<file path="src/rtl/demux_lane_split.sv">
// demux_lane_split: splits an interleaved two-lane word stream back into lanes.
// Words arrive as lane 0, then lane 1. A complete pair is presented on both
// lane outputs in the same cycle. A lane-0 word whose partner does not arrive
// within TIMEOUT idle cycles is flushed on its own, and orphan pulses with it.
module demux_lane_split #(
  parameter int WIDTH   = 8,
  parameter int TIMEOUT = 4   // legal range 1..15, fits the 4-bit idle counter
) (
  input  logic             clk,
  input  logic             reset,
  input  logic [WIDTH-1:0] data_in,
  input  logic             valid_in,
  output logic [WIDTH-1:0] data_out_0,
  output logic             valid_out_0,
  output logic [WIDTH-1:0] data_out_1,
  output logic             valid_out_1,
  output logic             orphan
);

  typedef enum logic {IDLE, HALF} state_t;

  state_t           state_q;
  logic [3:0]       cnt_q;    // idle cycles seen while a lane-0 word is held
  logic [WIDTH-1:0] hold_q;   // pending lane-0 word
  logic [WIDTH-1:0] d0_q, d1_q;
  logic             v0_q, v1_q, orph_q;

  // One bit wider than the counter so the compare with TIMEOUT cannot wrap.
  logic [4:0] cnt_inc;
  logic       tmo_hit;

  // Next idle count and the flush condition for the held word.
  always_comb begin
    cnt_inc = {1'b0, cnt_q} + 5'd1;
    tmo_hit = (cnt_inc == 5'(TIMEOUT));
  end

  // Pairing FSM with registered outputs; valid_in always beats the timeout.
  always_ff @(posedge clk or posedge reset) begin
    if (reset) begin
      state_q <= IDLE;
      cnt_q   <= '0;
      hold_q  <= '0;
      d0_q    <= '0;
      d1_q    <= '0;
      v0_q    <= 1'b0;
      v1_q    <= 1'b0;
      orph_q  <= 1'b0;
    end else begin
      // Valid/orphan outputs are single-cycle pulses.
      v0_q   <= 1'b0;
      v1_q   <= 1'b0;
      orph_q <= 1'b0;
      case (state_q)
        IDLE: begin
          if (valid_in) begin
            hold_q  <= data_in;
            cnt_q   <= '0;
            state_q <= HALF;
          end
        end
        HALF: begin
          if (valid_in) begin
            d0_q    <= hold_q;
            d1_q    <= data_in;
            v0_q    <= 1'b1;
            v1_q    <= 1'b1;
            cnt_q   <= '0;
            state_q <= IDLE;
          end else if (tmo_hit) begin
            // Partner never came: emit lane 0 alone, lane-1 data untouched.
            d0_q    <= hold_q;
            v0_q    <= 1'b1;
            orph_q  <= 1'b1;
            cnt_q   <= '0;
            state_q <= IDLE;
          end else begin
            cnt_q   <= cnt_inc[3:0];
          end
        end
        default: begin
          state_q <= IDLE;
          cnt_q   <= '0;
        end
      endcase
    end
  end

  assign data_out_0  = d0_q;
  assign data_out_1  = d1_q;
  assign valid_out_0 = v0_q;
  assign valid_out_1 = v1_q;
  assign orphan      = orph_q;

endmodule

</file>
<file path="config.mk">
export PLATFORM = ihp-sg13g2
export DESIGN_NAME = demux_lane_split
export DESIGN_NICKNAME = d
export VERILOG_FILES = /design/src/rtl/demux_lane_split.sv
export SDC_FILE = /design/constraint.sdc
export NUM_CORES = 1
export LEC_CHECK = 0
export ABC_AREA = 1
export BUFFER_PORTS_ARGS = -buffer_cell sg13g2_buf_2
export CAP_MARGIN = 20
export CORE_MARGIN = 20
export CORE_UTILIZATION = 25
export CTS_BUF_LIST = sg13g2_buf_16
export CTS_CLUSTER_DIAMETER = 150
export CTS_CLUSTER_SIZE = 5
export DETAILED_ROUTE_END_ITERATION = 8
export GPL_ROUTABILITY_DRIVEN = 0
export HOLD_SLACK_MARGIN = 0.02
export PLACE_DENSITY = 0.44
export REMOVE_ABC_BUFFERS = 1
export SYNTH_ARGS = -nofsm -noshare
export SYNTH_HDL_FRONTEND = slang
export SYNTH_SLANG_ARGS = --single-unit
export TNS_END_PERCENT = 100
</file>
<file path="constraint.sdc">
create_clock -name clk -period 1.2 [get_ports clk]
set_clock_uncertainty 0.15 [all_clocks]
set_input_delay 0.12 -clock clk [delete_from_list [all_inputs] [get_ports clk]]
set_output_delay 0.12 -clock clk [all_outputs]
set_load 0.02 [all_outputs]
</file>
# After elaboration in Yosys (flattened, before gate mapping)
# Index checks and enable logic that the tools add are counted.
# word_totals
wordCells,32
input_bits,11
regBits,32
# classes
bitwise,1
eq_ne,2
mux,16
reduce_logical,4
addsub,1
# ops
cell,count
two-way mux 8 bit,2
two-way mux 4 bit,3
two-way mux 1 bit,9
one-hot mux 4 bit (2 select lines),1
AND reduction 2 bit,3
"adder 4 x 1 -> 5 bit, second input constant",1
"equality test 5 x 3 -> 1 bit, second input constant",1
"!= test 2 bit, second input constant",1
one-hot mux 1 bit (2 select lines),1
nonzero test 2 bit,1
NOT 1 bit,1

# Longest topological paths before layout
# Gate-level depths: netlist of run 1.
# logic_depth
ltp_word,5
depth_mapped,6

# Worst setup path after synthesis of run 1
# OpenSTA, ideal clock, no wires.
# synth_path
path_kind,register to register
startpoint,register cnt_q[2]
endpoint,"register d0_q[0], in the netlist data_out_0[0]"
t_required_ns,0.932
setup_ns,0.118
t_arrival_ns,0.601
path_stages_with_launch,7
slack_ns,0.331
path_buffers,0
path_cell_list,dfrbpq_1 inv_4 nor2b_2 nand2_2 nand2_2 nand2_1 nand2_1
# synth_between
elab_chain_cells,4
# synth_lines
element,line,rtl
from (decl),23,logic [3:0] cnt_q;
from (signal assigned),78,cnt_q <= cnt_inc[3:0];
adder 4 x 1 -> 5 bit,34,"cnt_inc = {1'b0, cnt_q} + 5'd1;"
equality test 5 x 3 -> 1 bit,35,tmo_hit = (cnt_inc == 5'(TIMEOUT));
nonzero test 2 bit (no source line),n/a,
AND reduction 2 bit (no source line),n/a,
to (signal assigned),64,d0_q <= hold_q;
to (signal assigned),72,d0_q <= hold_q;
to (decl),25,"logic [WIDTH-1:0] d0_q, d1_q;"
# Every way passes these cells.
# A chain may end at the register's enable or synchronous reset.

# Worst setup path after layout of run 1
# layout_path
startpoint,input port valid_in
endpoint,"register d1_q[2], in the netlist data_out_1[2]"
# layout_between
elab_chain_cells,1
# layout_lines
element,line,rtl
from (decl),12,"input logic valid_in,"
AND reduction 2 bit (no source line),n/a,
to (signal assigned),65,d1_q <= data_in;
to (decl),25,
# Every way passes these cells.

==> implementation parameters, run 1 <==
Parameter                              Value

Clock network
  Total clock sinks    32
  Latest clock arrival within the worst-skew pair    0.16 ns
  Number of buffers created by CTS    9
  Max clock buf depth    2
  Clock root buffer    sg13g2_buf_16
  Clock tree from TritonCTS    built
  CTS H-tree depth    3
  Clock transition at the registers of the reported paths    0.02 ns

STA
  Setup tns final    0 ns
  Max_slew headroom    90.96%
  Clock period minus final worst setup slack    1.109 ns
  Maximum achievable frequency    901.4 MHz
  Number of hold-slack violations in the final timing report    0
  Post-route setup slack    0.09063 ns
  Final-report setup violation count    0
  Worst slew pin tran    0.2267 ns
  Slew Viols, Final    0
  Unrepaired setup endpoints after global routing    false
  Number of max-fanout violations in the final report    0
  Period Utilization, post-route    92.45%

Yosys
  Area fraction in and, or, nand and nor cells after synthesis    21.53%
  Largest family of logic cells by synthesized area    simple AND/OR/NAND/NOR gates
  Synthesized instance count    132
  Parity-gate share of the synthesized area counting xor and xnor cells    0.6130%
  Synth top area share    66.21%
  Number of distinct library cell variants in the gate-level netlist after synthesis    18
  Yosys top cell by area    sg13g2_dfrbpq_1
  Post-synthesis mux area share    0%
  Mapped cell area    2368 sq um
  Yosys warning total    1
  Part of the Yosys area used for sequential elements    66.21%
  Compound-Gate Fraction of Synth Area    6.897%
  Mean post-synth cell area    17.94 sq um
  Total of flip-flops plus latches after synthesis    32
  Cell types with the largest area share after synthesis    sg13g2_dfrbpq_1 (66%), sg13g2_nand2_1 (11%), sg13g2_o21ai_1 (6.5%)

Global routing
  Aggregate global-route resource usage    3.593%
  Via count of the first global-routing pass    1168
  Initial antenna violation count    0
  Total congestion overflow after global routing    0
  First-pass GRT wire length    7322 um
  Pin count of the biggest net entering global routing    9

Worst setup path
  Crit Path Category    in2reg
  Most prevalent standard cell on the critical path    sg13g2_buf_2
  Endpoint type of the worst setup path    flop
  Setup crit start kind    primary input
  Critical path, cell by cell    dlygate4sd3_1 > buf_2 > nand2_2 > buf_2 > o21ai_1
  Critical Path Max Stage Delay    0.35 ns
  Slowest-stage cell, CP    sg13g2_dlygate4sd3_1
  CP max FO    8
  Critical Path Start    valid_in
  Critical path arrival    0.98 ns
  Req. time, crit path    1.07 ns
  Worst r2r src    cnt_q[2]

Power
  Proportion of power drawn by the clock network    38.6%
  Switching Power    0.7387 mW
  Leakage power of the design    390.2 nW
  Share of total power in sequential cells    48.8%
  Switching fraction of total power    19.49%
  Share of total power in combinational logic    12.6%
  PwrDens    1149 nW/um^2
  Internal power    3.052 mW
  Maximum VDD drop    0.009152 V

Detailed routing
  Routed length per placed instance    23.35 um
  Number of search-and-repair iterations in the first detailed-routing pass    3
  DRC viols    0
  Sum of routed wire length over all layers    4483 um
  Number of nets with antenna violations after detailed routing    0
  Uppermost layer routed    Metal3
  Via density    5.307
  Vias after detailed routing    1019
  WL Metal3    2029 um
  DRC violation total after the first TritonRoute iteration    14
  DR WL Metal4    0 um
  WL Metal2    2454 um

Layout
  Utilization after layout    36.02%
  Finished Layout Cells    192
  Area added between synthesis and finish    39.39%
  Fraction of layout instances using a drive strength above 1    26.56%
  Diodes inserted    0
  # nets final    205
  Total non-filler cell area in the finished layout    3300 sq um

Placed design
  Worst-case setup slack after placement    0.2128 ns
  Detailed placer's ending HPWL    3373 um
  Buffers added on ports    29
  Post-DP Area    2718 sq um
  Post-placement cell count    171

Worst hold path
  Hold wc startpoint    hold_q[0]
  Hold Crit Class    reg2reg

Floorplanning
  Starting Density    25.84%
  Tapcells    0
  Core region area    9163 sq um
  Floorplan die area    18860 sq um
  Standard-cell rows    25
  Die Wd    137.3 um
  Count of pins on the block boundary    30
  Die Height    137.3 um

Status
  Status    complete, no violations

Job
  Max-cap violation count    0
-- sequential cells by signal (all words and copies together), names as in the netlist --
name	cells
data_out_0	8
state_q	1
hold_q	8
orphan	1
cnt_q	4
data_out_1	8
valid_out_1	1
valid_out_0	1
-- routing by layer --
layer,vias to the layer above,track usage [%]
Metal1,568,-
Metal2,451,8.473
Metal3,0,6.164
Metal4,0,0
Metal5,-,0
-- layout by cell type (no fill, tap or decap) --
cell                  instances
sg13g2_a21oi_1                1
sg13g2_buf_1                 12
sg13g2_buf_16                 9
sg13g2_buf_2                 32
sg13g2_buf_8                  1
sg13g2_dfrbpq_1              32
sg13g2_dlygate4sd3_1          9
sg13g2_inv_1                 13
sg13g2_inv_2                  1
sg13g2_inv_4                  1
sg13g2_nand2_1               37
sg13g2_nand2_2                5
sg13g2_nand2b_1               1
sg13g2_nand3_1               10
sg13g2_nor2_1                 5
sg13g2_nor2_2                 1
sg13g2_nor2b_1                1
sg13g2_nor2b_2                1
sg13g2_nor3_1                 2
sg13g2_o21ai_1               17
sg13g2_xnor2_1                1
-- cells by family (layout without fill, tap and decap cells) --
| logic type | count (synthesis) | count (layout) |
|---|---|---|
| and+or+nand+nor | 63 | 63 |
| DFF | 32 | 32 |
| buffers and inverters | 18 | 78 |
| xor gates and xnor gates | 1 | 1 |
| AOI/OAI and AO/OA | 18 | 18 |
-- final timing paths --
path | endpoint | slack [ns] | cells after the start
setup / recovery | data_out_1[2] | 0.09 | 5
hold / removal | data_out_0[0] | 0.13 | 2
setup reg to reg | data_out_0[7] | 0.22 | 6
hold reg to reg | data_out_0[0] | 0.13 | 2
max in group asynchronous | data_out_1[4] | 0.45 | 4
min in group asynchronous | data_out_0[6] | 0.14 | 2
-- area by class of cell --
class / count / area, sq um
Timing Repair Buffer: 54 / 547.9
Inverter: 15 / 88.91
Multi-Input combinational cell: 82 / 687.7
Clock buffer: 9 / 408.2
Fill cell: 586 / 5862
Sequential cell: 32 / 1568
-- power groups by stage --
stage,combinational (mW),clock (mW),sequential (mW)
finish,0.477,1.46,1.85
global route,0.532,1.53,1.87
CTS,0.487,1.48,1.86
detailed placement,0.467,0,1.86
global placement,0.460,0,1.86
floorplan,0.161,0,1.93
-- cells in the mapped netlist --
cell,n
sg13g2_inv_2,1
sg13g2_nand2b_1,1
sg13g2_nor3_1,2
sg13g2_nor2_2,1
sg13g2_o21ai_1,17
sg13g2_nand2_1,37
sg13g2_nor2_1,5
sg13g2_nor2b_1,1
sg13g2_xnor2_1,1
sg13g2_buf_2,1
sg13g2_inv_4,1
sg13g2_inv_1,13
sg13g2_a21oi_1,1
sg13g2_nand3_1,10
sg13g2_buf_1,2
sg13g2_nor2b_2,1
sg13g2_nand2_2,5
sg13g2_dfrbpq_1,32
-- worst max-delay path, delay by kind of cell --
family / cells / cell delay (ns)
buffers and inverters: 3 / 0.62
AO/OA/AOI/OAI: 1 / 0.10
AND/OR/NAND/NOR: 1 / 0.14
-- metrics by stage --
| step | total power, mW | hold WS [ns] |
|---|---|---|
| floorplan | 2.095 | 0.02872 |
| global placement | 2.324 | 0.1280 |
| detailed placement | 2.332 | 0.1271 |
| CTS | 3.828 | 0.1339 |
| global route | 3.936 | 0.1470 |
| finish | 3.791 | 0.1328 |
-- what timing repair did --
action | in CTS | in global routing
setup endpoints to repair | 0 | 8
hold endpoints to repair | 18 | 0
gates resized for setup | 0 | 2
hold buffers | 9 | 0
setup buffers | 0 | 3
No activity file was read; power rests on OpenSTA's default activity.
==> run 2, diff against run 1 <==
--- a/config.mk
+++ b/config.mk
@@ -16,7 +16,6 @@
 export DETAILED_ROUTE_END_ITERATION = 8
 export GPL_ROUTABILITY_DRIVEN = 0
 export HOLD_SLACK_MARGIN = 0.02
-export PLACE_DENSITY = 0.44
 export REMOVE_ABC_BUFFERS = 1
 export SYNTH_ARGS = -nofsm -noshare
 export SYNTH_HDL_FRONTEND = slang
==> run 2 against run 1 <==
  * Sequential power hardly changed
  * First-iteration DRC count rose by 36%
  * Register-to-register slack lost 0.03 ns
  * Cell area decreased by 1.5%
  * Sequential share of layout area up 0.74 points
  * Critical path depth is the same
==> implementation parameters, run 2 (same netlist as run 1, synthesis figures left out) <==
Parameter                              Value

Worst setup path
  Critical Path Max Stage Delay    0.21 ns (was 0.35 ns)
  Crit Path Category    reg2reg (was in2reg)
  Slack of the worst reg-to-reg path    0.19 ns (was 0.22 ns)
  Most prevalent standard cell on the critical path    sg13g2_buf_1 (was sg13g2_buf_2)
  Worst r2r src    state_q (was cnt_q[2])
  Req. time, crit path    1.07 ns (about the same)
  Setup crit start kind    flop (was primary input)
  Buffers & Inverters on Critical Path    2 (was 3)
  Endpoint type of the worst setup path    flop (unchanged)
  Critical path arrival    0.88 ns (was 0.98 ns)
  CP max FO    8 (unchanged)
  R2r worst-path depth    5 (was 6)
  Critical path, cell by cell    nand2_2 > buf_1 > buf_1 > nand2_1 > o21ai_1 (was dlygate4sd3_1 > buf_2 > nand2_2 > buf_2 > o21ai_1)
  Slowest-stage cell, CP    sg13g2_dfrbpq_1 (was sg13g2_dlygate4sd3_1)
  Reg2reg end    data_out_1[3] (was data_out_0[7])
  Largest delay share family, worst path    buffers and inverters (unchanged)

Detailed routing
  Vias after detailed routing    979 (was 1019)
  Via density    5.180 (was 5.307)
  DR WL Metal4    9 um (was 0 um)
  Sum of routed wire length over all layers    4175 um (was 4483 um)
  Number of search-and-repair iterations in the first detailed-routing pass    4 (was 3)
  Routed length per placed instance    22.09 um (was 23.35 um)
  WL Metal3    1935 um (was 2029 um)
  Number of nets with antenna violations after detailed routing    0 (unchanged)
  WL Metal2    2230 um (was 2454 um)
  DRC violation total after the first TritonRoute iteration    19 (was 14)
  DRC viols    0 (unchanged)

Layout
  Multi-input gate area    687.7 sq um (unchanged)
  # nets final    202 (was 205)
  Finished Layout Cells    189 (was 192)
  Area added between synthesis and finish    37.24% (was 39.39%)
  Highest-count cells in the layout ignoring fill and taps    sg13g2_nand2_1 (37), sg13g2_dfrbpq_1 (32), sg13g2_buf_2 (30) (was sg13g2_nand2_1 (37), sg13g2_dfrbpq_1 (32), sg13g2_buf_2 (32))
  Fraction of layout instances using a drive strength above 1    25.40% (was 26.56%)
  Most common cell after layout, fill and taps aside    sg13g2_nand2_1 (unchanged)
  Diodes inserted    0 (unchanged)
  Total of fill cells in the finished design    588 (was 586)
  Flip-flop and latch area    1568 sq um (unchanged)

Floorplanning
  Starting Density    25.84% (unchanged)
  Count of pins on the block boundary    30 (unchanged)
  Tapcells    0 (unchanged)
  Die Wd    137.3 um (unchanged)
  Floorplan die area    18860 sq um (unchanged)
  Core region area    9163 sq um (unchanged)
  Standard-cell rows    25 (unchanged)
  Die Height    137.3 um (unchanged)

Global routing
  Via count of the first global-routing pass    1050 (was 1168)
  Total congestion overflow after global routing    0 (unchanged)
  Aggregate global-route resource usage    3.313% (was 3.593%)
  Initial antenna violation count    0 (unchanged)
  Pin count of the biggest net entering global routing    9 (unchanged)
  First-pass GRT wire length    6595 um (was 7322 um)

Placed design
  Worst-case setup slack after placement    0.1864 ns (was 0.2128 ns)
  Buffers added on ports    29 (unchanged)
  Post-placement cell count    172 (was 171)
  Detailed placer's ending HPWL    3253 um (was 3373 um)

Power
  Share of total power in sequential cells    49.0% (was 48.8%)
  PwrDens    1158 nW/um^2 (was 1149 nW/um^2)
  Share of total power in combinational logic    12.4% (was 12.6%)
  Total power after layout    3.763 mW (was 3.791 mW)
  Leakage power of the design    393.2 nW (was 390.2 nW)
  Switching fraction of total power    19.10% (was 19.49%)
  Switching Power    0.7187 mW (was 0.7387 mW)
  Internal power    3.044 mW (was 3.052 mW)
  Maximum VDD drop    0.009674 V (was 0.009152 V)
  Proportion of power drawn by the clock network    38.5% (was 38.6%)

Clock network
  Latest clock arrival within the worst-skew pair    0.16 ns (about the same)
  CTS H-tree depth    3 (unchanged)
  Clock root buffer    sg13g2_buf_16 (unchanged)
  Number of buffers created by CTS    9 (unchanged)
  Max clock buf depth    2 (unchanged)
  Clock tree from TritonCTS    built (unchanged)
  Total clock sinks    32 (unchanged)
  Clock transition at the registers of the reported paths    0.02 ns (about the same)

STA
  Number of max-fanout violations in the final report    0 (unchanged)
  Max_slew headroom    91.73% (was 90.96%)
  Unrepaired setup endpoints after global routing    false (unchanged)
  Maximum achievable frequency    991.5 MHz (was 901.4 MHz)
  Period Utilization, post-route    84.05% (was 92.45%)
  Setup tns final    0 ns (unchanged)
  Clock period minus final worst setup slack    1.009 ns (was 1.109 ns)
  Number of hold-slack violations in the final timing report    0 (unchanged)
  Post-route setup slack    0.1914 ns (was 0.09063 ns)
  Slew Viols, Final    0 (unchanged)
  Worst slew pin tran    0.2073 ns (was 0.2267 ns)
  Final-report setup violation count    0 (unchanged)
  Worst hold slack    0.03347 ns (was 0.1328 ns)

Worst hold path
  Hold wc startpoint    data_in[4] (was hold_q[0])
  Hold Crit Class    in2reg (was reg2reg)
  Worst Hold Path Cells    3 (was 2)
  Hold Crit Endpoint    hold_q[4] (was data_out_0[0])

Status
  Status    complete, no violations (unchanged)

Job
  Max-cap violation count    0 (unchanged)
run 2: cell count changes in the layout (fill, tap and decap cells not counted), sizes merged:
cell / before / now
dlygate4sd3: 9 / 8
buf: 54 / 52
run 2: metrics by stage:
| step | util (%) | cell area (sq um) |
|---|---|---|
| 2_1_floorplan | - | 2344 |
| 3_3_place_gp | 29.58 | 2711 |
| 3_5_place_dp | 29.58 | 2711 |
| 4_1_cts | 35.47 | 3250 |
| 5_1_grt | 35.47 | 3250 |
| 6_report | 35.47 | 3250 |
run 2: worst register-to-register path, stage by stage, from the launching register on:
cell and delay (ns):
sg13g2_dfrbpq_1 0.21, sg13g2_nand2_2 0.06, sg13g2_buf_1 0.15, sg13g2_buf_1 0.19
sg13g2_nand2_1 0.08, sg13g2_o21ai_1 0.05
run 2: metal layers:
layer	global-route usage, %	up-vias	part of all wire [%]
Metal4	0	0	0.22
Metal5	0	-	0
Metal3	5.777	4	46
Metal1	-	561	-
Metal2	7.685	414	53
run 2: cell type report:
| type | instances | share of cell area (%) |
|---|---|---|
| Clock buffer | 9 | 12.56 |
| Multi-Input combinational cell | 82 | 21.16 |
| Sequential cell | 32 | 48.24 |
| Inverter | 15 | 2.736 |
| Timing Repair Buffer | 51 | 15.30 |
run 2: worst max path at each step:
stage / start / endpoint / slack, ns / cells after the start
after floorplan: reset / cnt_q[0] / 0.17 / 1
after global placement: cnt_q[2] / data_out_0[0] / 0.20 / 6
after detailed placement: valid_in / data_out_1[1] / 0.19 / 6
after CTS: state_q / data_out_1[3] / 0.19 / 5
after global routing: state_q / data_out_1[1] / 0.09 / 5
final: state_q / data_out_1[3] / 0.19 / 5
run 2: power groups by stage:
stage	clock (mW)	sequential [mW]	combinational [mW]
floorplan	0	1.93	0.161
global placement	0	1.86	0.458
detailed placement	0	1.86	0.470
CTS	1.47	1.85	0.486
global route	1.51	1.86	0.527
finish	1.45	1.84	0.468
run 2: timing repair:
action                                 CTS  global route
resized for setup                        0             0
hold buffers                             8             0
setup buffers                            0             0
endpoints found under the hold margin   16             0
